`config.mk`:
```
export PLATFORM = asap7
export DESIGN_NAME = dmem_arbiter_flat
export DESIGN_NICKNAME = d
export VERILOG_FILES = /design/src/rtl/dmem_arbiter_if.sv /design/src/rtl/dmem_arbiter.sv /design/src/flat_wrapper.sv
export SDC_FILE = /design/constraint.sdc
export NUM_CORES = 1
export LEC_CHECK = 0
export BUFFER_PORTS_ARGS = -buffer_cell BUFx2_ASAP7_75t_R
export CAP_MARGIN = 20
export CORE_ASPECT_RATIO = 1.75
export CORE_MARGIN = 1
export CORE_UTILIZATION = 28
export CORNER = TC
export CTS_BUF_LIST = BUFx4_ASAP7_75t_R
export CTS_CLUSTER_DIAMETER = 50
export DETAILED_ROUTE_END_ITERATION = 8
export PLACE_DENSITY = 0.65
export SYNTH_ARGS = -nofsm -noshare
export SYNTH_HDL_FRONTEND = slang
export SYNTH_SLANG_ARGS = --single-unit
```
`constraint.sdc`:
```
# times in ps, capacitances in fF
create_clock -name clk -period 280 [get_ports clk]
set_clock_uncertainty 10 [all_clocks]
set_input_delay 56 -clock clk [delete_from_list [all_inputs] [get_ports clk]]
set_output_delay 56 -clock clk [all_outputs]
set_load 0.5 [all_outputs]
```
`src/rtl/dmem_arbiter_if.sv`:
```
// dmem_arbiter_if: bus bundle linking the CPU and PDU requesters, dmem_arbiter and DMEM.
// cpu_* / dbg_*: request, write enable, word address, write data, grant, rvalid, rdata.
// dbg_lock/dbg_owned: debug burst lock request and ownership status.
// mem_*: single-port DMEM address, write data, write enable and combinational read data.
// slave is the arbiter's view; master is the requester/memory side.
interface dmem_arbiter_if #(parameter int DEPTH = 10);
    logic             cpu_req;
    logic             cpu_we;
    logic [DEPTH-1:0] cpu_addr;
    logic [31:0]      cpu_wdata;
    logic             cpu_gnt;
    logic             cpu_rvalid;
    logic [31:0]      cpu_rdata;
    logic             dbg_req;
    logic             dbg_we;
    logic [DEPTH-1:0] dbg_addr;
    logic [31:0]      dbg_wdata;
    logic             dbg_gnt;
    logic             dbg_rvalid;
    logic [31:0]      dbg_rdata;
    logic             dbg_lock;
    logic             dbg_owned;
    logic [DEPTH-1:0] mem_addr;
    logic [31:0]      mem_wdata;
    logic             mem_we;
    logic [31:0]      mem_rdata;

    modport slave (
        input  cpu_req, cpu_we, cpu_addr, cpu_wdata,
        output cpu_gnt, cpu_rvalid, cpu_rdata,
        input  dbg_req, dbg_we, dbg_addr, dbg_wdata, dbg_lock,
        output dbg_gnt, dbg_rvalid, dbg_rdata, dbg_owned,
        output mem_addr, mem_wdata, mem_we,
        input  mem_rdata
    );

    modport master (
        output cpu_req, cpu_we, cpu_addr, cpu_wdata,
        input  cpu_gnt, cpu_rvalid, cpu_rdata,
        output dbg_req, dbg_we, dbg_addr, dbg_wdata, dbg_lock,
        input  dbg_gnt, dbg_rvalid, dbg_rdata, dbg_owned,
        input  mem_addr, mem_wdata, mem_we,
        output mem_rdata
    );
endinterface

```
`src/rtl/dmem_arbiter.sv`:
```
// dmem_arbiter: shares one single-port DMEM between the CPU load/store port and the PDU debug port.
// Ports: clk (posedge), rstn (async active-low), bus (dmem_arbiter_if.slave) carrying
// both requester ports, the debug lock/ownership pair and the DMEM drive/read signals.
// One grant per cycle (combinational), read data registered one cycle later.
// Macro DMEM_ARB_RR_EN: round-robin on ties when defined; fixed CPU priority otherwise.
module dmem_arbiter #(parameter int DEPTH = 10) (
    input logic           clk,
    input logic           rstn,
    dmem_arbiter_if.slave bus
);
    typedef enum logic {IDLE, DBG_OWN} state_t;

    state_t state, state_nxt;
    logic   cpu_gnt, dbg_gnt, dbg_tie;

`ifdef DMEM_ARB_RR_EN
    // High when debug won the most recent grant; reset to CPU-last so debug wins the first tie.
    logic last_dbg;

    always_ff @(posedge clk or negedge rstn) begin
        if (!rstn)
            last_dbg <= 1'b0;
        else if (cpu_gnt || dbg_gnt)
            last_dbg <= dbg_gnt;
    end

    assign dbg_tie = ~last_dbg;
`else
    assign dbg_tie = 1'b0;
`endif

    always_ff @(posedge clk or negedge rstn) begin
        if (!rstn)
            state <= IDLE;
        else
            state <= state_nxt;
    end

    // Grants are gated by rstn so nothing is granted while reset is held.
    always_comb begin
        state_nxt = state;
        cpu_gnt   = 1'b0;
        dbg_gnt   = 1'b0;
        if (state == DBG_OWN) begin
            dbg_gnt = rstn && bus.dbg_req;
            if (!bus.dbg_lock)
                state_nxt = IDLE;
        end else begin
            dbg_gnt = rstn && bus.dbg_req && (!bus.cpu_req || dbg_tie);
            cpu_gnt = rstn && bus.cpu_req && !dbg_gnt;
            if (dbg_gnt && bus.dbg_lock)
                state_nxt = DBG_OWN;
        end
    end

    assign bus.cpu_gnt   = cpu_gnt;
    assign bus.dbg_gnt   = dbg_gnt;
    assign bus.dbg_owned = (state == DBG_OWN);
    assign bus.mem_addr  = dbg_gnt ? bus.dbg_addr : cpu_gnt ? bus.cpu_addr : {DEPTH{1'b0}};
    assign bus.mem_wdata = dbg_gnt ? bus.dbg_wdata : bus.cpu_wdata;
    assign bus.mem_we    = (dbg_gnt && bus.dbg_we) || (cpu_gnt && bus.cpu_we);

    // Read data is sampled on the grant edge, so a write acknowledges with the pre-write word.
    always_ff @(posedge clk or negedge rstn) begin
        if (!rstn) begin
            bus.cpu_rvalid <= 1'b0;
            bus.dbg_rvalid <= 1'b0;
            bus.cpu_rdata  <= 32'h0;
            bus.dbg_rdata  <= 32'h0;
        end else begin
            bus.cpu_rvalid <= cpu_gnt;
            bus.dbg_rvalid <= dbg_gnt;
            if (cpu_gnt)
                bus.cpu_rdata <= bus.mem_rdata;
            if (dbg_gnt)
                bus.dbg_rdata <= bus.mem_rdata;
        end
    end
endmodule
```
`src/flat_wrapper.sv`:
```
// flat-port wrapper written by rule: the top's interface ports become plain ports
module dmem_arbiter_flat 
#(parameter int DEPTH = 10)
  (clk, rstn, bus_cpu_req, bus_cpu_we, bus_cpu_addr, bus_cpu_wdata, bus_cpu_gnt, bus_cpu_rvalid, bus_cpu_rdata, bus_dbg_req, bus_dbg_we, bus_dbg_addr, bus_dbg_wdata, bus_dbg_lock, bus_dbg_gnt, bus_dbg_rvalid, bus_dbg_rdata, bus_dbg_owned, bus_mem_addr, bus_mem_wdata, bus_mem_we, bus_mem_rdata);
  dmem_arbiter_if #(.DEPTH(DEPTH)) bus_i ();
  input logic clk;
  input logic rstn;
  input wire logic [$bits(bus_i.cpu_req)-1:0] bus_cpu_req;
  input wire logic [$bits(bus_i.cpu_we)-1:0] bus_cpu_we;
  input wire logic [$bits(bus_i.cpu_addr)-1:0] bus_cpu_addr;
  input wire logic [$bits(bus_i.cpu_wdata)-1:0] bus_cpu_wdata;
  output wire logic [$bits(bus_i.cpu_gnt)-1:0] bus_cpu_gnt;
  output wire logic [$bits(bus_i.cpu_rvalid)-1:0] bus_cpu_rvalid;
  output wire logic [$bits(bus_i.cpu_rdata)-1:0] bus_cpu_rdata;
  input wire logic [$bits(bus_i.dbg_req)-1:0] bus_dbg_req;
  input wire logic [$bits(bus_i.dbg_we)-1:0] bus_dbg_we;
  input wire logic [$bits(bus_i.dbg_addr)-1:0] bus_dbg_addr;
  input wire logic [$bits(bus_i.dbg_wdata)-1:0] bus_dbg_wdata;
  input wire logic [$bits(bus_i.dbg_lock)-1:0] bus_dbg_lock;
  output wire logic [$bits(bus_i.dbg_gnt)-1:0] bus_dbg_gnt;
  output wire logic [$bits(bus_i.dbg_rvalid)-1:0] bus_dbg_rvalid;
  output wire logic [$bits(bus_i.dbg_rdata)-1:0] bus_dbg_rdata;
  output wire logic [$bits(bus_i.dbg_owned)-1:0] bus_dbg_owned;
  output wire logic [$bits(bus_i.mem_addr)-1:0] bus_mem_addr;
  output wire logic [$bits(bus_i.mem_wdata)-1:0] bus_mem_wdata;
  output wire logic [$bits(bus_i.mem_we)-1:0] bus_mem_we;
  input wire logic [$bits(bus_i.mem_rdata)-1:0] bus_mem_rdata;
  assign bus_i.cpu_req = bus_cpu_req;
  assign bus_i.cpu_we = bus_cpu_we;
  assign bus_i.cpu_addr = bus_cpu_addr;
  assign bus_i.cpu_wdata = bus_cpu_wdata;
  assign bus_cpu_gnt = bus_i.cpu_gnt;
  assign bus_cpu_rvalid = bus_i.cpu_rvalid;
  assign bus_cpu_rdata = bus_i.cpu_rdata;
  assign bus_i.dbg_req = bus_dbg_req;
  assign bus_i.dbg_we = bus_dbg_we;
  assign bus_i.dbg_addr = bus_dbg_addr;
  assign bus_i.dbg_wdata = bus_dbg_wdata;
  assign bus_i.dbg_lock = bus_dbg_lock;
  assign bus_dbg_gnt = bus_i.dbg_gnt;
  assign bus_dbg_rvalid = bus_i.dbg_rvalid;
  assign bus_dbg_rdata = bus_i.dbg_rdata;
  assign bus_dbg_owned = bus_i.dbg_owned;
  assign bus_mem_addr = bus_i.mem_addr;
  assign bus_mem_wdata = bus_i.mem_wdata;
  assign bus_mem_we = bus_i.mem_we;
  assign bus_i.mem_rdata = bus_mem_rdata;
  dmem_arbiter #(.DEPTH(DEPTH)) u_core (.clk(clk), .rstn(rstn), .bus(bus_i));
endmodule
```
-- Yosys cells after proc, flatten, opt, wreduce, memory -nomap -nowiden
Cells that the tools add are included.
W data, S select, Z words.
- register bits: 67
- input bits: 123
- output and inout bits: 112
- word-level logic and storage cells: 23
- muxes and demuxes: 8
- reduce and logical (&&, ||, !) cells: 10
- operators by type and width (cell ; number):
    $mux W32 ; 1
    $mux W10 ; 2
    $logic_and A1 B1 Y1 ; 7
    $mux W1 ; 5
    $logic_not A1 Y1 ; 2
    $logic_or A1 B1 Y1 ; 1

-- Longest topological paths before layout
Gate-level depths: netlist of run 1.
- depth after elaboration: 7
- gate-level depth with buffers: 5
- depth with buffers taken out: 4

-- Worst setup path before layout of run 1
Ideal clock, no wire load.
- path type: register -> output
- start: register u_core.state, in the netlist u_core.bus.dbg_owned
- end: output port bus_mem_wdata[0]
- arrival time: 204.4 ps
- data required time: 214.0 ps
- setup slack: 9.6 ps
- cell stages (with the launch flop): 6
- buffers on the path: 2
- cells stage by stage: DFFASRHQNx1 NAND2x2 BUFx6f BUFx3 AND3x1 AO21x2
- longest elaborated chain between the ends: 2
- RTL lines (element ; line ; source):
    start: declaration ; dmem_arbiter.sv:13 ; state_t state, state_nxt;
    start signal: assignment ; dmem_arbiter.sv:36 ; state <= state_nxt;
    $mux W1 ; dmem_arbiter.sv:44 ; if (state == DBG_OWN) begin
    $mux W32 ; dmem_arbiter.sv:60 ; assign bus.mem_wdata = dbg_gnt ? bus.dbg_wdata : bus.cpu_wdata;
    end: declaration ; flat_wrapper.sv:25 ; output wire logic [$bits(bus_i.mem_wdata)-1:0] bus_mem_wdata;
Every way passes these cells.

-- Worst setup path in the final report of run 1
- start: register u_core.state, in the netlist u_core.bus.dbg_owned
- end: output port bus_mem_wdata[17]
The elaborated chain is that of the path after synthesis.

==> results.toml, run 1 <==
[grt]
grt-ovfl-total = 0
largest_net_degree_at_the_start_of_global_routing = 47
grt_pass1_wl_um = 2390
global_routing_usage_summed_across_all_routing_layers_pct = 7.69
grt_pass1_vias = 4658

[setup_path]
timing.critical_path.slowest_stage_cell = "DFFASRHQNx1_ASAP7_75t_R"
timing.critical_path.max_delay_family = "flip-flops"
worst_setup_path_endpoint = "bus_mem_wdata[17]"
critical_path_cell_count = 5
rr_startpoint = "u_core.bus.dbg_owned"
crit_start = "u_core.bus.dbg_owned"
setup.worst_path.end_class = "output port"
worst_ep_required_time_ps = 214
ff2ff_setup_slack_ps = 9
critical_path.n_buffers_inverters = 2
worst_setup_path_start_kind = "flip-flop"
critical_path.max_stage_delay_ps = 73
worst-r2r-cell-count = 7
setup.worst_path.class = "reg2out"
worstPathArrival_ps = 267
critPathMaxFanout = 16
rr_endpoint = "u_core.bus.cpu_rdata[14]"
path_cells = "NAND2x2 > NAND2x1 > BUFx6f > AO21x2 > BUFx2"

[route]
via_per_inst = 5.63
drt_pass1_iterations = 3
drc = 0
number_of_nets_with_antenna_violations_after_routing = 0
drt_iter0_drc = 90
routed_wl_um = 1620
routedWlPerCell_um = 1.90
route.vias.total = 4794

[sta]
period_share_pct = 119
maxSlewHeadroom_pct = 63.1
worst-slew-pin-transition_ps = 118
hold_viol_final = 0
timing.hold.ws_ps = 10.8
timing.final.max_slew_violations = 0
timing.fmax_mhz = 3000
unrepaired_setup_endpoints_after_global_routing = "yes"
layout_setup_ws_ps = -52.9
timing.final.setup_violations = 46
fin_crit_ps = 333

[logic_synthesis]
ys_warn_count = 1
ys_types = 19
flip_flop_and_latch_count_after_synthesis = 67
share_of_yosys_cell_area_claimed_by_the_top_area_cell_type_pct = 47.4
yosys-top-cells-area = "DFFASRHQNx1_ASAP7_75t_R 47%, AND3x1_ASAP7_75t_R 14%, AO21x2_ASAP7_75t_R 12%, INVx1_ASAP7_75t_R 5.6%, AND2x2_ASAP7_75t_R 5.1%"
syn_inst = 401
post_synth.cell_area_avg_um2 = 0.134
yosysSeqAreaShare_pct = 47.4
synth_largest_area_cell = "DFFASRHQNx1_ASAP7_75t_R"
synthesis.area_um2 = 53.6

[placed_design]
post-dp-hpwl_um = 1300
gpl.final_weighted_congestion = 0.568
place_inst = 827
io_buffers = 234

[cells_and_area]
mostFrequentLayoutCells = "234 x BUFx2_ASAP7_75t_R, 86 x AND3x1_ASAP7_75t_R, 68 x INVx1_ASAP7_75t_R"
multi_input_area_um2 = 21.7
drive_gt1_share_pct = 55.5
final_common_cell = "BUFx2_ASAP7_75t_R"
post_layout_nonfiller_instances = 851
layout.filler_cells = 1012
insertedDiodeCount = 0
p_r_area_growth_vs_syn_pct = 47.8
area_occupied_by_registers_um2 = 25.4
layout.nets = 835

[die]
floorplan.initialDensity_pct = 28.4
die_x_um = 12.5
dieArea_um2 = 253
number_of_placed_i_o_pins = 235
vert_die_dim_um = 20.3
num_rows = 67
core_area_um2 = 189

[cts]
clk_latency_ps = 63
cts_max_path_buffers = 2
tritoncts = "built"
htreeDepth = 3
clock_sinks = 67
numCtsBuffers = 9
cts.clk_slew.worst_paths_ps = 23
root_buffer = "BUFx4_ASAP7_75t_R"

[outcome]
outcome = "complete, but fails checks"
failing_checks = "setup timing"

[pwr]
power_density_nw_per_um2 = 9340
static-leakage-power_nw = 59.4
vdd_drop_max_v = 0.00297

[job]
timing.max_cap.violations = 0

[min_path]
type_of_the_tightest_min_delay_check = "in2async"
-- Yosys cell counts --
cell type and number:
AND3x1_ASAP7_75t_R 86, INVx1_ASAP7_75t_R 69, DFFASRHQNx1_ASAP7_75t_R 67, AO21x2_ASAP7_75t_R 65, AND2x2_ASAP7_75t_R 31, AO21x1_ASAP7_75t_R 30, OA21x2_ASAP7_75t_R 13, BUFx2_ASAP7_75t_R 11
BUFx3_ASAP7_75t_R 8, BUFx6f_ASAP7_75t_R 8, BUFx4f_ASAP7_75t_R 4, OR2x2_ASAP7_75t_R 2, AND2x4_ASAP7_75t_R 1, BUFx12f_ASAP7_75t_R 1, INVx4_ASAP7_75t_R 1, NAND2x1_ASAP7_75t_R 1
NAND2x2_ASAP7_75t_R 1, NAND3x2_ASAP7_75t_R 1, TIEHIx1_ASAP7_75t_R 1
-- tightest hold or removal path, cell delays in order --
cell and delay (ps):
BUFx2_ASAP7_75t_R 16, BUFx2_ASAP7_75t_R 19, BUFx6f_ASAP7_75t_R 27
-- cell families (layout without fill, tap and decap cells) --
kind of cell / Yosys count / after routing / share of synthesized area (%)
AOI/OAI and AO/OA: 108 / 108 / 19.7
buffers and inverters: 102 / 352 / 12.1
DFF: 67 / 67 / 47.4
other: 1 / 67 / 0.0816
and+or+nand+nor: 123 / 123 / 20.7
-- routing by layer --
metal  share of wire (%)  wire [µm]  vias up  global-route usage, %
M1                     -          -     1852                      -
M2                    31        499     2462                   13.9
M3                    49        786      341                   15.5
M4                    12        201      139                   3.91
M5                   7.9        128        0                   4.51
M6                     0          0        0                      0
M7                     0          0        -                      0
-- sequential cells by signal, summed over array words and instances (netlist names) --
register and count:
u_core.bus.cpu_rdata 32, u_core.bus.dbg_rdata 32, u_core.bus.cpu_rvalid 1, u_core.bus.dbg_owned 1, u_core.bus.dbg_rvalid 1
-- power breakdown --
group / internal (mW) / switching (mW) / leakage (nW)
Sequential: 0.281 / 0.0125 / 11.3
Combinational: 0.149 / 0.115 / 46.3
Clock: 0.0738 / 0.108 / 1.76
Total: 0.504 / 0.236 / 59.4
-- through the flow --
stage	setup TNS [ps]	total power [mW]	setup slack [ps]	instance area (µm²)	utilization [%]
after CTS	-2359	0.746	-55.6	79.0	41.9
after global routing	-2707	0.768	-64.0	79.2	42.0
final	-2218	0.740	-52.9	79.2	42.0
after floorplan	0	0.441	9.56	56.5	-
after global placement	0	0.561	3.13	76.6	40.6
after detailed placement	0	0.562	3.14	76.6	40.6
-- worst min path at each step --
stage / endpoint / slack, ps / cells past startpoint
6_report: u_core.bus.dbg_owned / 11 / 3
5_1_grt: u_core.bus.dbg_rdata[5] / 8 / 3
4_1_cts: u_core.bus.dbg_owned / 3 / 2
3_5_place_dp: u_core.bus.dbg_rdata[8] / 60 / 2
3_3_place_gp: u_core.bus.cpu_rdata[4] / 60 / 2
2_1_floorplan: u_core.bus.cpu_rdata[0] / 25 / 0
-- what timing repair did --
item,in CTS,in global routing
gates cloned,1,0
setup buffers,4,2
endpoints found under the setup margin,46,64
hold endpoints to repair,1,1
pin swaps,2,1
hold buffers,1,1
resized for setup,13,4
-- final cells by class --
| class | instances | area share [%] |
|---|---|---|
| multi-input combinational | 231 | 27.3 |
| sequential | 67 | 32.1 |
| inverter | 70 | 3.97 |
| clock inverter | 6 | 0.626 |
| timing repair buffer | 266 | 26.1 |
| clock buffer | 10 | 1.29 |
| tie | 67 | 3.70 |
| tap | 134 | 4.93 |
Power figures use the tool's default switching activity.
==> inputs of run 2 (changes only) <==
CTS_BUF_LIST = BUFx8_ASAP7_75t_R   (was BUFx4_ASAP7_75t_R)
==> results.toml, run 2 (same netlist as run 1, synthesis figures left out) <==
[sta]
layout_setup_ws_ps = -42.0
timing.final.max_slew_violations = 0
fin_crit_ps = 322
maxSlewHeadroom_pct = 65.4
period_share_pct = 115
timing.final.setup_violations = 45
worst-slew-pin-transition_ps = 111
hold_viol_final = 0
totalNegativeSetupSlack_ps = -1693
timing.fmax_mhz = 3110
unrepaired_setup_endpoints_after_global_routing = "yes"

[route]
route.vias.total = 4794
drc = 0
number_of_nets_with_antenna_violations_after_routing = 0
routed_wl_um = 1620
via_per_inst = 5.65
drt_pass1_iterations = 4
drt_iter0_drc = 85
routedWlPerCell_um = 1.92

[setup_path]
worst-r2r-cell-count = 7
critical_path.n_buffers_inverters = 2
timing.critical_path.max_delay_family = "flip-flops"
worstPathArrival_ps = 256
worst_setup_path_start_kind = "flip-flop"
critical_path_cell_count = 5
ff2ff_setup_slack_ps = 4
critical_path.max_stage_delay_ps = 70
path_cells = "NAND2x2 > BUFx6f > AND3x1 > AO21x2 > BUFx2"
setup.worst_path.end_class = "output port"
timing.critical_path.slowest_stage_cell = "DFFASRHQNx1_ASAP7_75t_R"
worst_ep_required_time_ps = 214
setup.worst_path.class = "reg2out"
critPathMaxFanout = 25

[grt]
global_routing_usage_summed_across_all_routing_layers_pct = 7.71
grt_pass1_vias = 4621
largest_net_degree_at_the_start_of_global_routing = 47
grt_pass1_wl_um = 2400
grt-ovfl-total = 0

[placed_design]
place_worst_setup_slack_ps = 3.14
io_buffers = 234
post-dp-hpwl_um = 1300
gpl.final_weighted_congestion = 0.568

[die]
vert_die_dim_um = 20.3
dieArea_um2 = 253
floorplan.initialDensity_pct = 28.4
num_rows = 67
number_of_placed_i_o_pins = 235
core_area_um2 = 189
die_x_um = 12.5

[cts]
numCtsBuffers = 9
htreeDepth = 3
tritoncts = "built"
clock_sinks = 67
clk_latency_ps = 54
cts_max_path_buffers = 2
cts.clk_slew.worst_paths_ps = 15
ctsHoldBuffers = 0
root_buffer = "BUFx8_ASAP7_75t_R"

[pwr]
static-leakage-power_nw = 60.1
switching_share_pct = 30.4
vdd_drop_max_v = 0.00311
power_density_nw_per_um2 = 9930
clock_network_fraction_of_design_power_pct = 29.4
p_comb_share_pct = 33.3
switchingPower_mw = 0.240
seqPwrFrac_pct = 37.4
internal_power_mw = 0.551
design_power_total_mw = 0.791

[cells_and_area]
insertedDiodeCount = 0
drive_gt1_share_pct = 55.2
mostFrequentLayoutCells = "233 x BUFx2_ASAP7_75t_R, 86 x AND3x1_ASAP7_75t_R, 69 x INVx1_ASAP7_75t_R"
p_r_area_growth_vs_syn_pct = 48.6
layout.filler_cells = 1017
layout.nets = 832
top_regs = "u_core.bus.cpu_rdata x32, u_core.bus.dbg_rdata x32"
final_common_cell = "BUFx2_ASAP7_75t_R"

[job]
timing.max_cap.violations = 0

[outcome]
outcome = "complete, but fails checks"
failing_checks = "setup timing"

[min_path]
type_of_the_tightest_min_delay_check = "in2async"
==> run 2: routing by layer <==
metal / share of wire (%) / up-vias / track usage (%) / wire length (µm)
M7: 0 / - / 0 / 0
M1: - / 1846 / - / -
M3: 49 / 345 / 15.5 / 791
M6: 0 / 0 / 0 / 0
M2: 31 / 2455 / 13.9 / 496
M5: 8.2 / 0 / 4.59 / 133
M4: 12 / 148 / 3.93 / 202
==> run 2: worst paths after layout <==
| kind | from | endpoint |
|---|---|---|
| min | rstn | u_core.bus.dbg_owned |
| min reg2reg | u_core.bus.dbg_rdata[8] | u_core.bus.dbg_rdata[8] |
| max reg2reg | u_core.bus.dbg_owned | u_core.bus.cpu_rdata[14] |
| min in group clk | bus_dbg_lock | u_core.bus.dbg_owned |
| max | u_core.bus.dbg_owned | bus_mem_wdata[4] |
| max in group asynchronous | rstn | u_core.bus.cpu_rdata[6] |
==> run 2: area by class of cell <==
type	count	area [µm²]	share of cell area, %
Timing Repair Buffer	263	20.5	25.8
Clock inverter	7	0.539	0.677
Inverter	70	3.13	3.93
Tap cell	134	3.91	4.90
Sequential cell	67	25.4	31.9
Tie cell	67	2.93	3.68
Clock buffer	9	1.57	1.98
Multi-Input combinational cell	231	21.7	27.2
==> run 2: per-stage QoR <==
step                hold slack [ps]  cell area, µm²  cells  util, %
floorplan                      24.8            56.5    467        -
global placement               59.7            76.6    827     40.6
detailed placement             59.6            76.6    827     40.6
CTS                            9.07            79.4    848     42.1
global route                   8.35            79.7    848     42.3
finish                         9.21            79.7    848     42.3
==> run 2: power by group through the flow <==
stage	clock network [mW]	logic (mW)	registers, mW
final	0.232	0.263	0.296
after global routing	0.245	0.278	0.297
after CTS	0.236	0.265	0.296
after detailed placement	0	0.261	0.301
after global placement	0	0.260	0.300
after floorplan	0	0.141	0.300
==> run 2: repair_timing <==
item | 4_1_cts | 5_1_grt
resized for setup | 9 | 7
setup buffers | 4 | 1
endpoints found under the hold margin | 0 | 0
pin swaps | 2 | 2
cloned | 1 | 0
endpoints found under the setup margin | 45 | 54
==> run 2: worst register-to-register path, stage delays in order, from the launching register on <==
cell,delay (ps)
DFFASRHQNx1_ASAP7_75t_R,70
BUFx3_ASAP7_75t_R,30
BUFx6f_ASAP7_75t_R,22
NAND3x2_ASAP7_75t_R,19
BUFx6f_ASAP7_75t_R,25
BUFx12f_ASAP7_75t_R,20
OR2x2_ASAP7_75t_R,42
OA21x2_ASAP7_75t_R,21
==> inputs of run 3 (changes only) <==
CELL_PAD_IN_SITES_DETAIL_PLACEMENT = 1   (was unset)
CELL_PAD_IN_SITES_GLOBAL_PLACEMENT = 1   (was unset)
PLACE_DENSITY = 0.8   (was 0.65)
==> results.toml, run 3 (same netlist as run 1, synthesis figures left out) <==
[outcome]
outcome = "complete, but fails checks"
failing_checks = "setup timing"

[die]
die_x_um = 12.5
floorplan.initialDensity_pct = 28.4
dieArea_um2 = 253
number_of_placed_i_o_pins = 235
num_rows = 67
vert_die_dim_um = 20.3
core_area_um2 = 189

[placed_design]
place_inst = 823
place_worst_setup_slack_ps = 7.99
post_dp_cell_area_um2 = 76.3
io_buffers = 234
gpl.final_weighted_congestion = 0.578
post-dp-hpwl_um = 1420

[cts]
root_buffer = "BUFx8_ASAP7_75t_R"
htreeDepth = 3
clock_sinks = 67
cts_max_path_buffers = 2
clk_latency_ps = 54
tritoncts = "built"
numCtsBuffers = 9
cts.clk_slew.worst_paths_ps = 18

[setup_path]
setup.worst_path.class = "reg2out"
path_cells = "NAND2x2 > BUFx6f > AND3x1 > OA21x2 > BUFx3"
rr_startpoint = "u_core.bus.dbg_owned"
setup.worst_path.end_class = "output port"
worst-r2r-cell-count = 6
ff2ff_setup_slack_ps = 10
timing.critical_path.max_delay_family = "flip-flops"
critical_path.max_stage_delay_ps = 72
critical_path.n_buffers_inverters = 2
worstPathArrival_ps = 257
rr_endpoint = "u_core.bus.cpu_rdata[18]"
timing.critical_path.slowest_stage_cell = "DFFASRHQNx1_ASAP7_75t_R"
worst_setup_path_start_kind = "flip-flop"
worst_ep_required_time_ps = 214
critPathMaxFanout = 18

[sta]
unrepaired_setup_endpoints_after_global_routing = "yes"
maxSlewHeadroom_pct = 47.9
hold_viol_final = 0
fin_crit_ps = 323
timing.final.max_slew_violations = 0
timing.fmax_mhz = 3090
worst-slew-pin-transition_ps = 167
timing.final.setup_violations = 45
timing.hold.ws_ps = 9.04
totalNegativeSetupSlack_ps = -1732
period_share_pct = 115
layout_setup_ws_ps = -43.4

[cells_and_area]
p_r_area_growth_vs_syn_pct = 51.1
layout.cell_area.non_filler_um2 = 81.0
layout.filler_cells = 1344
layout.nets = 835
final_common_cell = "BUFx2_ASAP7_75t_R"
top_regs = "u_core.bus.cpu_rdata x32, u_core.bus.dbg_rdata x32"
insertedDiodeCount = 0
post_layout_nonfiller_instances = 851
mostFrequentLayoutCells = "191 x BUFx2_ASAP7_75t_R, 86 x AND3x1_ASAP7_75t_R, 67 x INVx1_ASAP7_75t_R, 67 x DFFASRHQNx1_ASAP7_75t_R, 67 x TIEHIx1_ASAP7_75t_R"
layout.core_utilization_pct = 43.0
drive_gt1_share_pct = 55.8

[grt]
grt_pass1_wl_um = 2690
global_routing_usage_summed_across_all_routing_layers_pct = 8.69
grt-ovfl-total = 0
largest_net_degree_at_the_start_of_global_routing = 44
grt_pass1_vias = 5048

[route]
routed_wl_um = 1820
drt_pass1_iterations = 2
routedWlPerCell_um = 2.14
via_per_inst = 5.83
number_of_nets_with_antenna_violations_after_routing = 0
drc = 0
drt_iter0_drc = 76
route.vias.total = 4958

[min_path]
type_of_the_tightest_min_delay_check = "in2async"

[pwr]
power_density_nw_per_um2 = 10000
design_power_total_mw = 0.811
vdd_drop_max_v = 0.00319
static-leakage-power_nw = 62.7

[job]
timing.max_cap.violations = 0
[run 3: worst register-to-register path, stage by stage, from the launching register on]
cell and delay (ps):
DFFASRHQNx1_ASAP7_75t_R 72, BUFx3_ASAP7_75t_R 31, BUFx12f_ASAP7_75t_R 20, NAND3x2_ASAP7_75t_R 24, BUFx6f_ASAP7_75t_R 36, OR2x2_ASAP7_75t_R 36, OA21x2_ASAP7_75t_R 21
[run 3: report_power, final]
part / total (mW) / internal [mW] / switching [mW] / leakage [nW]
logic: 0.272 / 0.155 / 0.117 / 48.4
clock network: 0.244 / 0.122 / 0.122 / 2.89
registers: 0.296 / 0.283 / 0.0128 / 11.3
total: 0.811 / 0.560 / 0.252 / 62.7
[run 3: worst max-delay path by stage]
stage / start / end / slack (ps) / cells after the start
after detailed placement: rstn / bus_mem_wdata[8] / 8 / 6
after global routing: u_core.bus.dbg_owned / bus_mem_addr[5] / -51 / 5
final: u_core.bus.dbg_owned / bus_mem_addr[5] / -43 / 5
after global placement: rstn / bus_mem_wdata[8] / 10 / 6
after CTS: u_core.bus.dbg_owned / bus_mem_addr[5] / -42 / 5
after floorplan: u_core.bus.dbg_owned / bus_mem_wdata[0] / 10 / 5
[run 3: routing by layer]
metal	routed length [µm]	share of wire [%]	GRT usage, %	vias to the layer above
M1	-	-	-	1852
M2	553	30	15.3	2603
M3	934	51	18.3	322
M4	142	7.8	2.96	181
M5	193	11	5.84	0
M6	0	0	0	0
M7	0	0	0	-
[run 3: repair_timing]
item	CTS	global route
endpoints found under the setup margin	45	66
pin swaps	1	2
resized for setup	20	38
setup buffers	2	7
hold buffers	0	0
gates cloned	2	2
[run 3: final cells by class]
class	count	area [µm²]	area share, %
Timing Repair Buffer	265	21.4	26.5
Inverter	70	3.15	3.89
Sequential cell	67	25.4	31.3
Tap cell	134	3.91	4.82
Timing Repair inverter	1	0.0583	0.0720
Clock inverter	7	0.846	1.04
Tie cell	67	2.93	3.62
Clock buffer	9	1.57	1.94
Multi-Input combinational cell	231	21.7	26.8
